--- src/rtl/rfb_write_arbiter_if.sv ---
// Write-port bundle between the frame-buffer arbiter, its point renderers and the frame buffer.
// master = arbiter side, slave = renderer/frame-buffer side.
interface rfb_write_arbiter_if #(
  parameter int NUM_REQ        = 2,
  parameter int ROTATIONAL_RES = 1024,
  parameter int DISPLAY_RADIUS = 32,
  parameter int DISPLAY_HEIGHT = 64
);
  localparam int TW = $clog2(ROTATIONAL_RES);
  localparam int RW = $clog2(DISPLAY_RADIUS);
  localparam int ZW = $clog2(DISPLAY_HEIGHT);

  logic                  frame_start;
  logic                  buffer_busy;
  logic                  flush_out;
  logic                  new_data_out;
  logic [TW-1:0]         theta_out;
  logic [RW-1:0]         radius_out;
  logic [ZW-1:0]         z_out;
  logic [NUM_REQ-1:0]    req_valid;
  logic [NUM_REQ*TW-1:0] req_theta;
  logic [NUM_REQ*RW-1:0] req_radius;
  logic [NUM_REQ*ZW-1:0] req_z;
  logic [NUM_REQ-1:0]    req_ready;
  logic [NUM_REQ-1:0]    req_done;
  logic                  frame_go;
  logic                  frame_active;
  logic                  frame_done;

  modport master (
    input  frame_start, buffer_busy, req_valid, req_theta, req_radius, req_z, req_done,
    output flush_out, new_data_out, theta_out, radius_out, z_out, req_ready,
           frame_go, frame_active, frame_done
  );

  modport slave (
    output frame_start, buffer_busy, req_valid, req_theta, req_radius, req_z, req_done,
    input  flush_out, new_data_out, theta_out, radius_out, z_out, req_ready,
           frame_go, frame_active, frame_done
  );
endinterface

--- src/rtl/rfb_write_arbiter.sv ---
// Per-frame flush/release sequencer plus round-robin arbiter onto the frame buffer's single write port.
// Accept-to-strobe latency 1 cycle, one point per cycle; no grants while buffer_busy is high.
module rfb_write_arbiter #(
  parameter int NUM_REQ        = 2,
  parameter int ROTATIONAL_RES = 1024,
  parameter int DISPLAY_RADIUS = 32,
  parameter int DISPLAY_HEIGHT = 64
) (
  input  logic               clk_in,
  input  logic               rst_in,
  rfb_write_arbiter_if.master bus
);
  localparam int TW = $clog2(ROTATIONAL_RES);
  localparam int RW = $clog2(DISPLAY_RADIUS);
  localparam int ZW = $clog2(DISPLAY_HEIGHT);
  localparam int PW = $clog2(NUM_REQ);
  localparam int SW = PW + 1;

  typedef enum logic [2:0] {S_IDLE, S_FLUSH, S_FLUSH_WAIT, S_DRAW, S_DONE} state_t;

  typedef struct packed {
    logic [TW-1:0] theta;
    logic [RW-1:0] radius;
    logic [ZW-1:0] z;
  } point_t;

  state_t             r_state;
  state_t             w_state_nxt;
  logic               r_flush;
  logic               r_go;
  logic               r_active;
  logic               r_fdone;
  logic               r_new_data;
  logic               w_flush_nxt;
  logic               w_go_nxt;
  logic               w_active_nxt;
  logic               w_fdone_nxt;
  logic [NUM_REQ-1:0] r_done_mask;
  logic [NUM_REQ-1:0] w_done_mask_nxt;
  logic [NUM_REQ-1:0] w_eligible;
  logic [NUM_REQ-1:0] w_ready;
  logic [PW-1:0]      r_rr_ptr;
  logic [PW-1:0]      w_rr_nxt;
  logic [PW-1:0]      w_grant_idx;
  logic [PW-1:0]      w_idx;
  logic [SW-1:0]      w_idx_sum;
  logic               w_grant_vld;
  logic               w_search_en;
  point_t             r_point;
  point_t             w_sel_point;

  assign w_search_en = (r_state == S_DRAW) && !bus.buffer_busy;
  assign w_eligible  = bus.req_valid & ~r_done_mask;

  // Round-robin search starting at r_rr_ptr, wrapping modulo NUM_REQ (not necessarily a power of two).
  always_comb begin
    w_grant_vld = 1'b0;
    w_grant_idx = '0;
    w_idx_sum   = '0;
    w_idx       = '0;
    if (w_search_en) begin
      for (int k = 0; k < NUM_REQ; k++) begin
        w_idx_sum = {1'b0, r_rr_ptr} + SW'(k);
        if (w_idx_sum >= SW'(NUM_REQ)) begin
          w_idx_sum = w_idx_sum - SW'(NUM_REQ);
        end
        w_idx = w_idx_sum[PW-1:0];
        if (!w_grant_vld && w_eligible[w_idx]) begin
          w_grant_vld = 1'b1;
          w_grant_idx = w_idx;
        end
      end
    end
  end

  always_comb begin
    w_sel_point        = '0;
    w_sel_point.theta  = bus.req_theta[int'(w_grant_idx)*TW +: TW];
    w_sel_point.radius = bus.req_radius[int'(w_grant_idx)*RW +: RW];
    w_sel_point.z      = bus.req_z[int'(w_grant_idx)*ZW +: ZW];
  end

  assign w_ready  = w_grant_vld ? (NUM_REQ'(1) << w_grant_idx) : '0;
  assign w_rr_nxt = (w_grant_idx == PW'(NUM_REQ - 1)) ? '0 : w_grant_idx + PW'(1);

  always_ff @(posedge clk_in or negedge rst_in) begin
    if (!rst_in) begin
      r_state <= S_IDLE;
    end else begin
      r_state <= w_state_nxt;
    end
  end

  always_comb begin
    w_state_nxt     = r_state;
    w_flush_nxt     = 1'b0;
    w_go_nxt        = 1'b0;
    w_fdone_nxt     = 1'b0;
    w_active_nxt    = r_active;
    w_done_mask_nxt = r_done_mask;
    case (r_state)
      S_IDLE: begin
        if (bus.frame_start && !bus.buffer_busy) begin
          w_flush_nxt  = 1'b1;
          w_active_nxt = 1'b1;
          w_state_nxt  = S_FLUSH;
        end
      end
      // Guard cycle: the buffer may only raise busy one cycle after seeing the flush.
      S_FLUSH: w_state_nxt = S_FLUSH_WAIT;
      S_FLUSH_WAIT: begin
        if (!bus.buffer_busy) begin
          w_go_nxt        = 1'b1;
          w_done_mask_nxt = '0;
          w_state_nxt     = S_DRAW;
        end
      end
      S_DRAW: begin
        w_done_mask_nxt = r_done_mask | bus.req_done;
        // Mask is registered, so the strobe of any point accepted alongside the last done is out now.
        if (&r_done_mask) begin
          w_fdone_nxt = 1'b1;
          w_state_nxt = S_DONE;
        end
      end
      S_DONE: begin
        w_active_nxt = 1'b0;
        w_state_nxt  = S_IDLE;
      end
      default: w_state_nxt = S_IDLE;
    endcase
  end

  always_ff @(posedge clk_in or negedge rst_in) begin
    if (!rst_in) begin
      r_flush     <= 1'b0;
      r_go        <= 1'b0;
      r_active    <= 1'b0;
      r_fdone     <= 1'b0;
      r_done_mask <= '0;
      r_new_data  <= 1'b0;
      r_rr_ptr    <= '0;
      r_point     <= '0;
    end else begin
      r_flush     <= w_flush_nxt;
      r_go        <= w_go_nxt;
      r_active    <= w_active_nxt;
      r_fdone     <= w_fdone_nxt;
      r_done_mask <= w_done_mask_nxt;
      r_new_data  <= w_grant_vld;
      if (w_grant_vld) begin
        r_point  <= w_sel_point;
        r_rr_ptr <= w_rr_nxt;
      end
    end
  end

  assign bus.req_ready    = w_ready;
  assign bus.flush_out    = r_flush;
  assign bus.frame_go     = r_go;
  assign bus.frame_active = r_active;
  assign bus.frame_done   = r_fdone;
  assign bus.new_data_out = r_new_data;
  assign bus.theta_out    = r_point.theta;
  assign bus.radius_out   = r_point.radius;
  assign bus.z_out        = r_point.z;
endmodule

--- src/flat_wrapper.sv ---
// flat-port wrapper written by rule: the top's interface ports become plain ports
module rfb_write_arbiter_flat 
#(
  parameter int NUM_REQ        = 2,
  parameter int ROTATIONAL_RES = 1024,
  parameter int DISPLAY_RADIUS = 32,
  parameter int DISPLAY_HEIGHT = 64
)
  (clk_in, rst_in, bus_frame_start, bus_buffer_busy, bus_req_valid, bus_req_theta, bus_req_radius, bus_req_z, bus_req_done, bus_flush_out, bus_new_data_out, bus_theta_out, bus_radius_out, bus_z_out, bus_req_ready, bus_frame_go, bus_frame_active, bus_frame_done);
  rfb_write_arbiter_if #(.NUM_REQ(NUM_REQ), .ROTATIONAL_RES(ROTATIONAL_RES), .DISPLAY_RADIUS(DISPLAY_RADIUS), .DISPLAY_HEIGHT(DISPLAY_HEIGHT)) bus_i ();
  input  logic clk_in;
  input  logic rst_in;
  input wire logic [$bits(bus_i.frame_start)-1:0] bus_frame_start;
  input wire logic [$bits(bus_i.buffer_busy)-1:0] bus_buffer_busy;
  input wire logic [$bits(bus_i.req_valid)-1:0] bus_req_valid;
  input wire logic [$bits(bus_i.req_theta)-1:0] bus_req_theta;
  input wire logic [$bits(bus_i.req_radius)-1:0] bus_req_radius;
  input wire logic [$bits(bus_i.req_z)-1:0] bus_req_z;
  input wire logic [$bits(bus_i.req_done)-1:0] bus_req_done;
  output wire logic [$bits(bus_i.flush_out)-1:0] bus_flush_out;
  output wire logic [$bits(bus_i.new_data_out)-1:0] bus_new_data_out;
  output wire logic [$bits(bus_i.theta_out)-1:0] bus_theta_out;
  output wire logic [$bits(bus_i.radius_out)-1:0] bus_radius_out;
  output wire logic [$bits(bus_i.z_out)-1:0] bus_z_out;
  output wire logic [$bits(bus_i.req_ready)-1:0] bus_req_ready;
  output wire logic [$bits(bus_i.frame_go)-1:0] bus_frame_go;
  output wire logic [$bits(bus_i.frame_active)-1:0] bus_frame_active;
  output wire logic [$bits(bus_i.frame_done)-1:0] bus_frame_done;
  assign bus_i.frame_start = bus_frame_start;
  assign bus_i.buffer_busy = bus_buffer_busy;
  assign bus_i.req_valid = bus_req_valid;
  assign bus_i.req_theta = bus_req_theta;
  assign bus_i.req_radius = bus_req_radius;
  assign bus_i.req_z = bus_req_z;
  assign bus_i.req_done = bus_req_done;
  assign bus_flush_out = bus_i.flush_out;
  assign bus_new_data_out = bus_i.new_data_out;
  assign bus_theta_out = bus_i.theta_out;
  assign bus_radius_out = bus_i.radius_out;
  assign bus_z_out = bus_i.z_out;
  assign bus_req_ready = bus_i.req_ready;
  assign bus_frame_go = bus_i.frame_go;
  assign bus_frame_active = bus_i.frame_active;
  assign bus_frame_done = bus_i.frame_done;
  rfb_write_arbiter #(.NUM_REQ(NUM_REQ), .ROTATIONAL_RES(ROTATIONAL_RES), .DISPLAY_RADIUS(DISPLAY_RADIUS), .DISPLAY_HEIGHT(DISPLAY_HEIGHT)) u_core (.clk_in(clk_in), .rst_in(rst_in), .bus(bus_i));
endmodule
--- config.mk ---
export PLATFORM = ihp-sg13g2
export DESIGN_NAME = rfb_write_arbiter_flat
export DESIGN_NICKNAME = d
export VERILOG_FILES = /design/src/rtl/rfb_write_arbiter_if.sv /design/src/rtl/rfb_write_arbiter.sv /design/src/flat_wrapper.sv
export SDC_FILE = /design/constraint.sdc
export NUM_CORES = 1
export LEC_CHECK = 0
export ABC_AREA = 1
export ABC_CLOCK_PERIOD_IN_PS = 1100
export BUFFER_PORTS_ARGS = -buffer_cell sg13g2_buf_2
export CAP_MARGIN = 5
export CORE_MARGIN = 24
export CORE_UTILIZATION = 33
export CTS_CLUSTER_DIAMETER = 40
export CTS_CLUSTER_SIZE = 7
export DETAILED_ROUTE_END_ITERATION = 12
export PLACE_DENSITY = 0.66
export REMOVE_ABC_BUFFERS = 1
export SYNTH_ARGS = -nofsm -noshare
export SYNTH_HDL_FRONTEND = slang
export SYNTH_SLANG_ARGS = --single-unit
export TNS_END_PERCENT = 30
--- constraint.sdc ---
create_clock -name clk_in -period 1.1 [get_ports clk_in]
set_input_delay 0.055 -clock clk_in [delete_from_list [all_inputs] [get_ports clk_in]]
set_output_delay 0.055 -clock clk_in [all_outputs]
set_load 0.005 [all_outputs]
# After elaboration in Yosys (flattened, before gate mapping)
# Cells that the tools add are included.
[word_totals]
register_bits = 32
elab_cells = 79
[classes]
n_addsub = 4
n_mul = 3
order_cmp = 4
eq_ne = 7
n_shift = 4
mux = 31
bitwise_logic = 3
reduce_logical = 12
[op_table]
columns = ["op", "count"]
rows = [
  ["10-bit by 32-bit indexed part select with 5-bit output", 1],
  ["12-bit by 32-bit indexed part select with 6-bit output", 1],
  ["20-bit by 32-bit indexed part select with 10-bit output", 1],
  ["1-bit 2-to-1 mux", 23],
  ["3-bit case mux with 4 select lines", 1],
  ["3-bit 2-to-1 mux", 3],
  ["1-bit by 3-bit multiplier with 4-bit output, second input constant", 2],
  ["3-bit by 2-bit equality test with 1-bit output, second input constant", 2],
  ["2-bit AND reduction", 3],
  ["1-bit by 2-bit < comparator with 1-bit output, second input constant", 2],
  ["2-bit 2-to-1 mux", 2],
  ["2-bit != test, second input constant", 2],
  ["2-bit case mux with 2 select lines", 1],
  ["2-bit nonzero test", 2],
  ["3-bit by 1-bit equality test with 1-bit output, second input constant", 1],
  ["3-bit equality test, second input constant", 1],
  ["1-bit logical AND", 3],
  ["3-bit logical NOT", 1],
  ["1-bit by 2-bit multiplier with 3-bit output, second input constant", 1],
  ["3-bit AND reduction", 1],
  ["1-bit by 1-bit adder with 2-bit output, second input constant", 1],
  ["2-bit bitwise AND", 1],
  ["1-bit by 2-bit greater-or-equal comparator with 1-bit output, second input constant", 1],
  ["2-bit greater-or-equal comparator, second input constant", 1],
  ["8 further kinds", 10],
]

# Logic depth before layout (Yosys ltp)
# Gate-level depths: netlist of the first run.
[depth]
word_depth = 13
ltp_mapped = 8
depth_no_buf = 7

# Worst setup path after synthesis of the first run
# Ideal clock, no wire load.
[synth_timing]
path_type = "register to register"
from = "reg u_core.r_state[1]"
to = "reg u_core.r_point (netlist bit u_core.bus.theta_out[1])"
setup_time_ns = 0.117
t_arrival_ns = 0.740
required_ns = 0.983
slack_ns = 0.243
path_stages_with_launch = 8
n_path_buf = 1
path_cell_list = "dfrbpq_1 nand2_2 nor3_2 nand2_2 inv_4 buf_8 nand3_1 nand2_1"
[synth_between]
elab_chain_cells = 5
elab_cells_between_ends = 6
classes_between = "1 x mul; 1 x eq/ne; 1 x shift; 2 x mux; 1 x reduce/logical"
[synth_rtl]
columns = ["element", "line", "text"]
rows = [
  ["start, declared", "rfb_write_arbiter.sv:27", "state_t r_state;"],
  ["start signal, assigned", "rfb_write_arbiter.sv:90", "r_state <= w_state_nxt;"],
  ["3-bit by 2-bit equality test with 1-bit output *", "rfb_write_arbiter.sv:52", "assign w_search_en = (r_state == S_DRAW) && !bus.buffer_busy;"],
  ["1-bit logical AND *", "rfb_write_arbiter.sv:52", ""],
  ["1-bit 2-to-1 mux", "rfb_write_arbiter.sv:61", "if (w_search_en) begin"],
  ["1-bit by 3-bit multiplier with 4-bit output", "rfb_write_arbiter.sv:78", "w_sel_point.theta = bus.req_theta[int'(w_grant_idx)*TW +: TW];"],
  ["20-bit by 32-bit indexed part select with 10-bit output", "rfb_write_arbiter.sv:78", ""],
  ["end signal, assigned", "rfb_write_arbiter.sv:152", "r_point <= w_sel_point;"],
  ["end, declared", "rfb_write_arbiter.sv:49", "point_t r_point;"],
]
# Every way passes the cells marked *; elsewhere a longest branch is shown, timed or not.
# A chain may end at the register's enable or synchronous reset.

# Worst setup path after layout of the first run
[layout_timing]
from = "reg u_core.r_state[1]"
to = "out bus_req_ready[0]"
[layout_between]
elab_chain_cells = 5
elab_cells_between_ends = 6
classes_between = "1 x eq/ne; 1 x shift; 3 x mux; 1 x reduce/logical"
[layout_rtl]
columns = ["element", "line", "text"]
rows = [
  ["3-bit by 2-bit equality test with 1-bit output *", "rfb_write_arbiter.sv:52", ""],
  ["1-bit logical AND *", "rfb_write_arbiter.sv:52", ""],
  ["1-bit 2-to-1 mux", "rfb_write_arbiter.sv:61", ""],
  ["1-bit by 1-bit << shifter with 2-bit output", "rfb_write_arbiter.sv:83", "assign w_ready = w_grant_vld ? (NUM_REQ'(1) << w_grant_idx) : '0;"],
  ["2-bit 2-to-1 mux *", "rfb_write_arbiter.sv:83", ""],
  ["end, declared", "flat_wrapper.sv:25", "output wire logic [$bits(bus_i.req_ready)-1:0] bus_req_ready;"],
]
# Marks and branches as above.

==> results of run 1 <==
-- per-layer routing --
layer   GRT usage [%]  vias to the layer above  part of all wire [%]
Metal1              -                      902                     -
Metal2           12.0                      685                    51
Metal3           8.66                       12                    48
Metal4              0                        0                  0.93
Metal5              0                        -                     0
-- power by group --
part	total (mW)	switching (mW)	internal, mW
sequential	2.42	0.159	2.26
combinational	1.25	0.610	0.644
clock	0.566	0.267	0.299
-- metrics by stage --
step	power, mW	util, %	hold WS (ps)	instance area [µm²]
finish	4.24	47.9	17.1	4150
global route	4.53	47.9	10.9	4150
CTS	4.21	46.0	4.22	3990
detailed placement	3.60	43.6	236	3780
global placement	3.57	43.6	236	3780
floorplan	2.96	-	130	2910
-- cells in the mapped netlist --
| library cell | instances | share of area [%] |
|---|---|---|
| nand2b_1 | 21 | 6.3 |
| nand3_1 | 27 | 8.1 |
| inv_1 | 35 | 6.3 |
| buf_2 | 4 | 1.2 |
| nand2_1 | 67 | 16 |
| nor3_1 | 3 | 0.90 |
| o21ai_1 | 5 | 1.5 |
| nor2b_1 | 3 | 0.90 |
| a21oi_1 | 2 | 0.60 |
| nor2_1 | 5 | 1.2 |
| buf_4 | 2 | 0.96 |
| buf_8 | 2 | 1.6 |
| nand2_2 | 3 | 1.1 |
| nor3_2 | 1 | 0.54 |
| dfrbpq_1 | 32 | 52 |
| inv_4 | 1 | 0.36 |
| nor2b_2 | 1 | 0.42 |
-- final cells by class --
cell class	instances	area [µm²]	area share (%)
clock buffers	9	131	3.15
inverters	36	203	4.89
multi-input cells	138	1150	27.7
flip-flops and latches	32	1570	37.9
repair buffers	113	1090	26.3
-- registers in the layout, indices dropped and copies added, names as in the netlist --
register                 flops
u_core.bus.z_out             6
u_core.bus.frame_go          1
u_core.bus.frame_done        1
u_core.bus.new_data_out      1
u_core.bus.frame_active      1
u_core.r_done_mask           2
u_core.r_rr_ptr              1
u_core.bus.radius_out        5
u_core.r_state               3
u_core.bus.flush_out         1
u_core.bus.theta_out        10
-- worst min path at each step --
| stage | endpoint | cells past startpoint |
|---|---|---|
| after CTS | u_core.r_done_mask[0] | 3 |
| after floorplan | u_core.bus.frame_go | 1 |
| final | u_core.bus.flush_out | 3 |
| after global routing | u_core.r_done_mask[1] | 3 |
| after global placement | u_core.r_done_mask[0] | 3 |
| after detailed placement | u_core.r_done_mask[0] | 3 |
-- kinds of logic after synthesis --
logic type	count (synthesis)	share of synthesized area, %
compound gates	7	2.10
buf+inv	44	10.4
flops	32	51.9
simple gates	131	35.6
-- timing repair --
| action | in CTS | in global routing |
|---|---|---|
| pin swaps | 3 | 5 |
| hold endpoints to repair | 0 | 1 |
| endpoints found under the setup margin | 10 | 19 |
| setup buffers | 5 | 10 |
| hold buffers | 0 | 1 |
| gates resized for setup | 11 | 9 |
-- worst max-delay path: cells and delay by family, from the launching register on --
kind / cells / cell delay [ps]
buf+inv: 4 / 220
simple gates: 4 / 370
flops: 1 / 190
==> flow_metrics.tcl, run 1 <==
set metrics [dict create \
    status "complete, no violations" \
    cts_max_level 3 \
    numClockSinks 32 \
    die_h_um 144 \
    yosys.cell_types.count 17 \
    period_share_pct 94.3 \
    syn-instance-count 214 \
    drv_slew 0 \
    finalNetCount 380 \
    die-area_mm2 0.0206 \
    num_antenna_cells 0 \
    syn_to_final_growth_pct 37.6 \
    vias 1599 \
    crit_fanout 8 \
    setup_tns_ps 0 \
    drv_fanout 0 \
    min_from "bus_frame_start" \
    viasPerCell 4.88 \
    seq_area_frac_synth_pct 51.9 \
    insertion_delay_ps 220 \
    fill_cells 546 \
    worst_slew_pin_slew_ps 232 \
    cts_tree "done" \
    portBuffers 77 \
    cp-startpoint "u_core.r_state[1]" \
    place_hpwl_um 6060 \
    critPathRequiredTime_ps 1040 \
    numCtsBuffers 9 \
    ys_ff_latch 32 \
    place.gp.congestion 0.530 \
    grt_pass1_vias 1760 \
    setup_violations 0 \
    grt_usage_pct 5.08 \
    ant_nets 0 \
    cp_cell_sequence "nand2_2 -> nor3_2 -> nand2_2 -> inv_4 -> buf_8 -> nand2_2 -> inv_2 -> buf_2" \
    layout_commonest_cell "buf_2" \
    cp-end-kind "output pin" \
    antenna_found_initial 0 \
    layout-drive-gt1-share_pct 33.8 \
    fin_skew_ps 4.25 \
    min-delay-path-class "input port to register" \
    hold_violations 0 \
    drc 0 \
    yosysWarnings 1 \
    grt_max_degree 9 \
    r2r_slack_ps 80 \
    routed_wl_um 7440 \
    wl_metal3_um 3550 \
    worstSetupPathType "register to output pin" \
    layout_common_cells "80 x buf_2, 65 x nand2_1, 34 x inv_1" \
    wl_metal2_um 3820 \
    path_clk_slew_ps 40 \
    r2r.worst_path.cells 8 \
    fmax_ghz 0.964 \
    worst_slack_ps 62.3 \
    regToRegEndpoint "u_core.bus.z_out[3]" \
    synth.avg_cell_area_um2 14.1 \
    overflow 0 \
    rsz0062_at_grt "yes" \
    r2r_start "u_core.r_state[1]" \
    fp.dieW_um 144 \
    vdd_drop_max_mv 8.88 \
    initial_core_util_pct 34.8 \
    max_cap_viol_count 0 \
    clk_path_buf_depth 2 \
    p_per_area_mw_per_mm2 1020 \
    period_minus_slack_ps 1040 \
    crit_end "bus_req_ready[0]" \
    startpoint_type "register" \
    num_rows 24 \
    post-place-cells 303 \
    core_mm2 0.00867 \
    clockRootBuffer "buf_4" \
    grt_pass1_wl_um 11200 \
    first_pass_iters 4 \
    slowest_delay_ps 190 \
    wl_metal4_um 69 \
    drt_iter0_drc 66 \
    p_leak_nw 302 \
    path_common_cell "nand2_2" \
    post_drt_wl_per_cell_um 22.7 \
    num_io_pins 78 \
    mappedNetlistArea_mm2 0.00302 \
    critPathSlowestCell "dfrbpq_2" \
    fin_cells 328 \
    worstPathArrival_ps 980 \
    slew_headroom_pct 90.7 \
    well_tap_count 0 \
    place_ws_ps -5.65 \
]
(Power assumes the default switching activity.)
==> run 2: changes to the inputs <==
- ABC_AREA: 1 -> unset
- CTS_CLUSTER_SIZE: 7 -> 6
- PLACE_DENSITY: 0.66 -> 0.67
==> run 2 against run 1 <==
Effect of this change:
- die area decreased by 6.1%
- combinational power increased by 11%
- area after synthesis decreased by 9.1%
- via count decreased by 27%
- final area decreased by 9.5%
- flip-flop and latch count unchanged
- fmax decreased by 2.9%
- critical endpoint unchanged
- highest routed layer unchanged
==> flow_metrics.tcl, run 2 <==
set metrics [dict create \
    worstSetupPathType "register to output pin" \
    multiInputGateArea_mm2 0.00110 \
    slowest_delay_ps 180 \
    cts_max_level 3 \
    numClockSinks 32 \
    die_h_um 139 \
    syn-instance-count 113 \
    netlist_top_cells_count "39 x mux2_1, 32 x dfrbpq_1, 6 x a21oi_1, 6 x o21ai_1, 4 x mux2_2" \
    drv_fanout 0 \
    fp.dieW_um 139 \
    num_antenna_cells 0 \
    seq_area_frac_synth_pct 57.1 \
    largest_reg_flops 10 \
    viasPerCell 5.37 \
    vias 1175 \
    core_mm2 0.00793 \
    critPathSlowestCell "dfrbpq_1" \
    well_tap_count 0 \
    max_cap_viol_count 0 \
    synth.avg_cell_area_um2 24.3 \
    worst_slew_pin_slew_ps 231 \
    layout-drive-gt1-share_pct 45.2 \
    p_per_area_mw_per_mm2 1170 \
    worstPathArrival_ps 1010 \
    hold_violations 0 \
    crit_fanout 4 \
    clk_path_buf_depth 2 \
    first_pass_iters 4 \
    finalNetCount 271 \
    seqCellArea_mm2 0.00157 \
    drc 0 \
    ant_nets 0 \
    synth_area_leaders "dfrbpq_1 57%, mux2_1 26%, mux2_2 2.9%" \
    yosys.cell_types.count 19 \
    grt_max_degree 9 \
    overflow 0 \
    timing.hold.ws_ps 45.6 \
    layout_common_cells "79 x buf_2, 39 x mux2_1, 32 x dfrbpq_1" \
    drt_iter0_drc 47 \
    ys_ff_latch 32 \
    rsz0062_at_grt "yes" \
    min-delay-path-class "input port to register" \
    p_leak_nw 282 \
    period_minus_slack_ps 1070 \
    antenna_found_initial 0 \
    status "complete, no violations" \
    portBuffers 77 \
    syn_to_final_growth_pct 36.9 \
    cp-end-kind "output pin" \
    slew_headroom_pct 90.8 \
    grt_pass1_wl_um 9650 \
    num_io_pins 78 \
    cp-startpoint "u_core.r_state[1]" \
    synth_ff_type "dfrbpq_1" \
    fill_cells 488 \
    cts_tree "done" \
    setup_violations 0 \
    grt_pass1_vias 1350 \
    clockRootBuffer "buf_4" \
    place.gp.congestion 0.600 \
    startpoint_type "register" \
    path_clk_slew_ps 40 \
    fin_skew_ps 3.46 \
    yosys.area.top_type "dfrbpq_1" \
    grt_usage_pct 4.75 \
    layout_commonest_cell "buf_2" \
    r2r_start "u_core.r_done_mask[0]" \
    power_mw 4.40 \
    cp_cell_sequence "nor2b_2 -> nand3b_1 -> nor2_2 -> buf_8 -> and2_1 -> buf_2" \
    place_hpwl_um 5520 \
    num_rows 23 \
    post_drt_wl_per_cell_um 30.0 \
    min_from "bus_req_done[1]" \
    die-area_mm2 0.0194 \
    synth_top_area_share_pct 57.1 \
    mappedNetlistArea_mm2 0.00275 \
    insertion_delay_ps 220 \
    yosysWarnings 1 \
    period_share_pct 97.1 \
    critPathRequiredTime_ps 1040 \
    numCtsBuffers 9 \
    routed_wl_um 6580 \
    r2r_slack_ps 30 \
    yosysMostFrequentCell "mux2_1" \
    initial_core_util_pct 34.6 \
    fmax_ghz 0.936 \
    vdd_drop_max_mv 7.93 \
    drv_slew 0 \
]
==> run 2: kinds of logic after synthesis <==
logic type	count (synthesis)	share of synthesized area, %
buffers and inverters	6	2.91
and+or+nand+nor	20	7.34
muxes	43	28.7
AOI/OAI and AO/OA	12	3.97
DFF	32	57.1
==> run 2: worst paths after layout <==
kind	endpoint	depth (start not counted)
setup reg to reg	u_core.bus.radius_out[0]	5
hold reg to reg	u_core.bus.frame_active	2
setup / recovery	bus_req_ready[0]	6
min in group asynchronous	u_core.r_rr_ptr	1
max in group asynchronous	u_core.bus.theta_out[2]	2
hold / removal	u_core.r_done_mask[1]	3
==> run 2: worst max-delay path, delay by kind of cell (launching register included) <==
family | cells | cell delay (ps)
AND/OR/NAND/NOR | 4 | 450
buffers and inverters | 2 | 180
flip-flops | 1 | 180
==> run 2: area by class of cell <==
type | count | area share [%]
clock buffers | 9 | 3.48
repair buffers | 102 | 25.4
inverters | 1 | 0.145
flip-flops and latches | 32 | 41.7
multi-input cells | 75 | 29.2
==> run 2: stage by stage <==
stage | setup slack [ps] | cells | setup TNS, ps | util, % | area, µm²
after floorplan | -631 | 108 | -14010 | - | 2670
after global placement | 88.4 | 204 | 0 | 44.3 | 3520
after detailed placement | 57.8 | 204 | 0 | 44.3 | 3520
after CTS | -0.932 | 217 | -0.932 | 46.8 | 3710
after global routing | -66.6 | 219 | -758 | 47.4 | 3760
final | 31.4 | 219 | 0 | 47.4 | 3760
==> run 2: power breakdown <==
part | internal [mW] | total, mW | switching (mW)
combinational | 0.844 | 1.39 | 0.546
clock | 0.298 | 0.561 | 0.263
sequential | 2.30 | 2.45 | 0.149
==> run 2: layer usage <==
metal	global-route usage (%)	vias up	routed length (µm)
Metal1	-	645	-
Metal2	10.8	524	3240
Metal3	8.40	6	3320
Metal4	0	0	13
Metal5	0	-	0
==> run 2: what timing repair did <==
action / in CTS / in global routing
resized for setup: 3 / 3
setup buffers: 3 / 3
endpoints found under the setup margin: 1 / 22
gates cloned: 0 / 0
pin swaps: 2 / 3
endpoints found under the hold margin: 1 / 0
hold buffers: 1 / 0
==> run 3: changes to the inputs <==
- PLACE_DENSITY: 0.67 -> 0.56
==> run 3 against run 2 <==
Effect of this change:
- fmax rose by 0.40%
- worst setup slack better by 4.2 ps
- final cell count rose by 2.7%
- sequential share of layout area shrank 0.60 points
- critical path type is now register to register
- largest power group unchanged
==> flow_metrics.tcl, run 3 (same netlist as run 2, synthesis figures left out) <==
set metrics [dict create \
    status "complete, no violations" \
    path_clk_slew_ps 40 \
    num_io_pins 78 \
    die_h_um 139 \
    cts_tree "done" \
    p_per_area_mw_per_mm2 1160 \
    drc 0 \
    period_minus_slack_ps 1060 \
    critPathRequiredTime_ps 1200 \
    p_leak_nw 282 \
    grt_max_degree 9 \
    routed_wl_um 6710 \
    layout-drive-gt1-share_pct 44.9 \
    place_hpwl_um 5610 \
    overflow 0 \
    fp.dieW_um 139 \
    post_drt_wl_per_cell_um 29.8 \
    insertion_delay_ps 220 \
    grt_usage_pct 4.79 \
    grt_pass1_vias 1351 \
    worst_slew_pin_slew_ps 175 \
    drv_slew 0 \
    viasPerCell 5.46 \
    layout_commonest_cell "buf_2" \
    worstPathArrival_ps 1170 \
    setup_violations 0 \
    core_mm2 0.00793 \
    drv_fanout 0 \
    fin_cells 225 \
    grt_pass1_wl_um 9740 \
    vdd_drop_max_mv 14.2 \
    first_pass_iters 4 \
    die-area_mm2 0.0194 \
    ant_nets 0 \
    fmax_ghz 0.940 \
    startpoint_type "register" \
    largest_reg_flops 10 \
    finalNetCount 277 \
    period_share_pct 96.8 \
    clk_path_buf_depth 2 \
    min-delay-path-class "input port to register" \
    num_antenna_cells 0 \
    place_area_mm2 0.00355 \
    fin_skew_ps 2.46 \
    initial_core_util_pct 34.6 \
    hold_violations 0 \
    worstSetupPathType "register to register" \
    layout_common_cells "79 x buf_2, 39 x mux2_1, 32 x dfrbpq_1" \
    syn_to_final_growth_pct 38.9 \
    num_rows 23 \
    vias 1228 \
    cts_max_level 3 \
    drt_iter0_drc 35 \
    fill_cells 472 \
    portBuffers 77 \
    post-place-cells 205 \
    place.gp.congestion 0.577 \
    antenna_found_initial 0 \
    clockRootBuffer "buf_4" \
    rsz0062_at_grt "yes" \
    cp-end-kind "register" \
    numClockSinks 32 \
    place_ws_ps 10.9 \
    crit_fanout 6 \
    numCtsBuffers 9 \
    slew_headroom_pct 93.0 \
    well_tap_count 0 \
    stdcell_area_mm2 0.00381 \
    max_cap_viol_count 0 \
    worst_slack_ps 35.7 \
]
[run 3: cell count changes in the layout (fill, tap and decap cells not counted)]
cell | previous run | this run
nor2b_1 | 3 | 2
buf_1 | 17 | 22
nor2b_2 | 1 | 2
buf_4 | 11 | 12
[run 3: worst paths after layout]
| path | from | to | slack, ps | depth (start not counted) |
|---|---|---|---|---|
| max in group asynchronous | rst_in | u_core.bus.theta_out[0] | 680 | 3 |
| setup reg to reg | u_core.r_state[1] | u_core.bus.theta_out[1] | 40 | 6 |
| setup / recovery | u_core.r_state[1] | u_core.bus.theta_out[1] | 40 | 6 |
| hold reg to reg | u_core.bus.frame_active | u_core.bus.frame_active | 290 | 2 |
| min in group asynchronous | rst_in | u_core.r_state[0] | 70 | 1 |
| hold / removal | bus_req_done[0] | u_core.r_done_mask[0] | 50 | 3 |
[run 3: layer usage]
metal / part of all wire [%] / routed length (µm) / global-route usage [%]
Metal2: 51 / 3450 / 11.4
Metal3: 48 / 3250 / 8.11
Metal5: 0 / 0 / 0
Metal4: 0.22 / 15 / 0
[run 3: per-stage QoR]
stage | power [mW] | util [%] | setup TNS [ps] | hold WS [ps]
detailed placement | 3.85 | 44.8 | 0 | 218
floorplan | 3.18 | - | -14010 | 142
finish | 4.43 | 48.1 | 0 | 52.2
CTS | 4.42 | 47.0 | -23.3 | 45.8
global route | 4.67 | 48.1 | -609 | 36.9
global placement | 3.82 | 44.8 | 0 | 219
[run 3: layout make-up]
cell class	count	area, µm²	area share (%)
Multi-Input combinational cell	75	1100	28.9
Timing Repair Buffer	108	1010	26.4
Clock buffer	9	131	3.43
Sequential cell	32	1570	41.1
Inverter	1	5.44	0.143
[run 3: worst max-delay path: stages (launching register included)]
cell      delay, ps
dfrbpq_1        190
nor2b_2         110
nand3b_1        120
nor2_2          120
buf_1           110
buf_4           120
mux2_2          180
[run 3: power by group]
| part | internal (mW) | switching, mW |
|---|---|---|
| clock | 0.298 | 0.250 |
| sequential | 2.30 | 0.154 |
| combinational | 0.869 | 0.560 |
[run 3: timing repair]
action | 4_1_cts | 5_1_grt
resized for setup | 2 | 6
pin swaps | 1 | 3
hold buffers | 1 | 0
setup buffers | 2 | 8
endpoints found under the setup margin | 1 | 17
endpoints found under the hold margin | 1 | 0
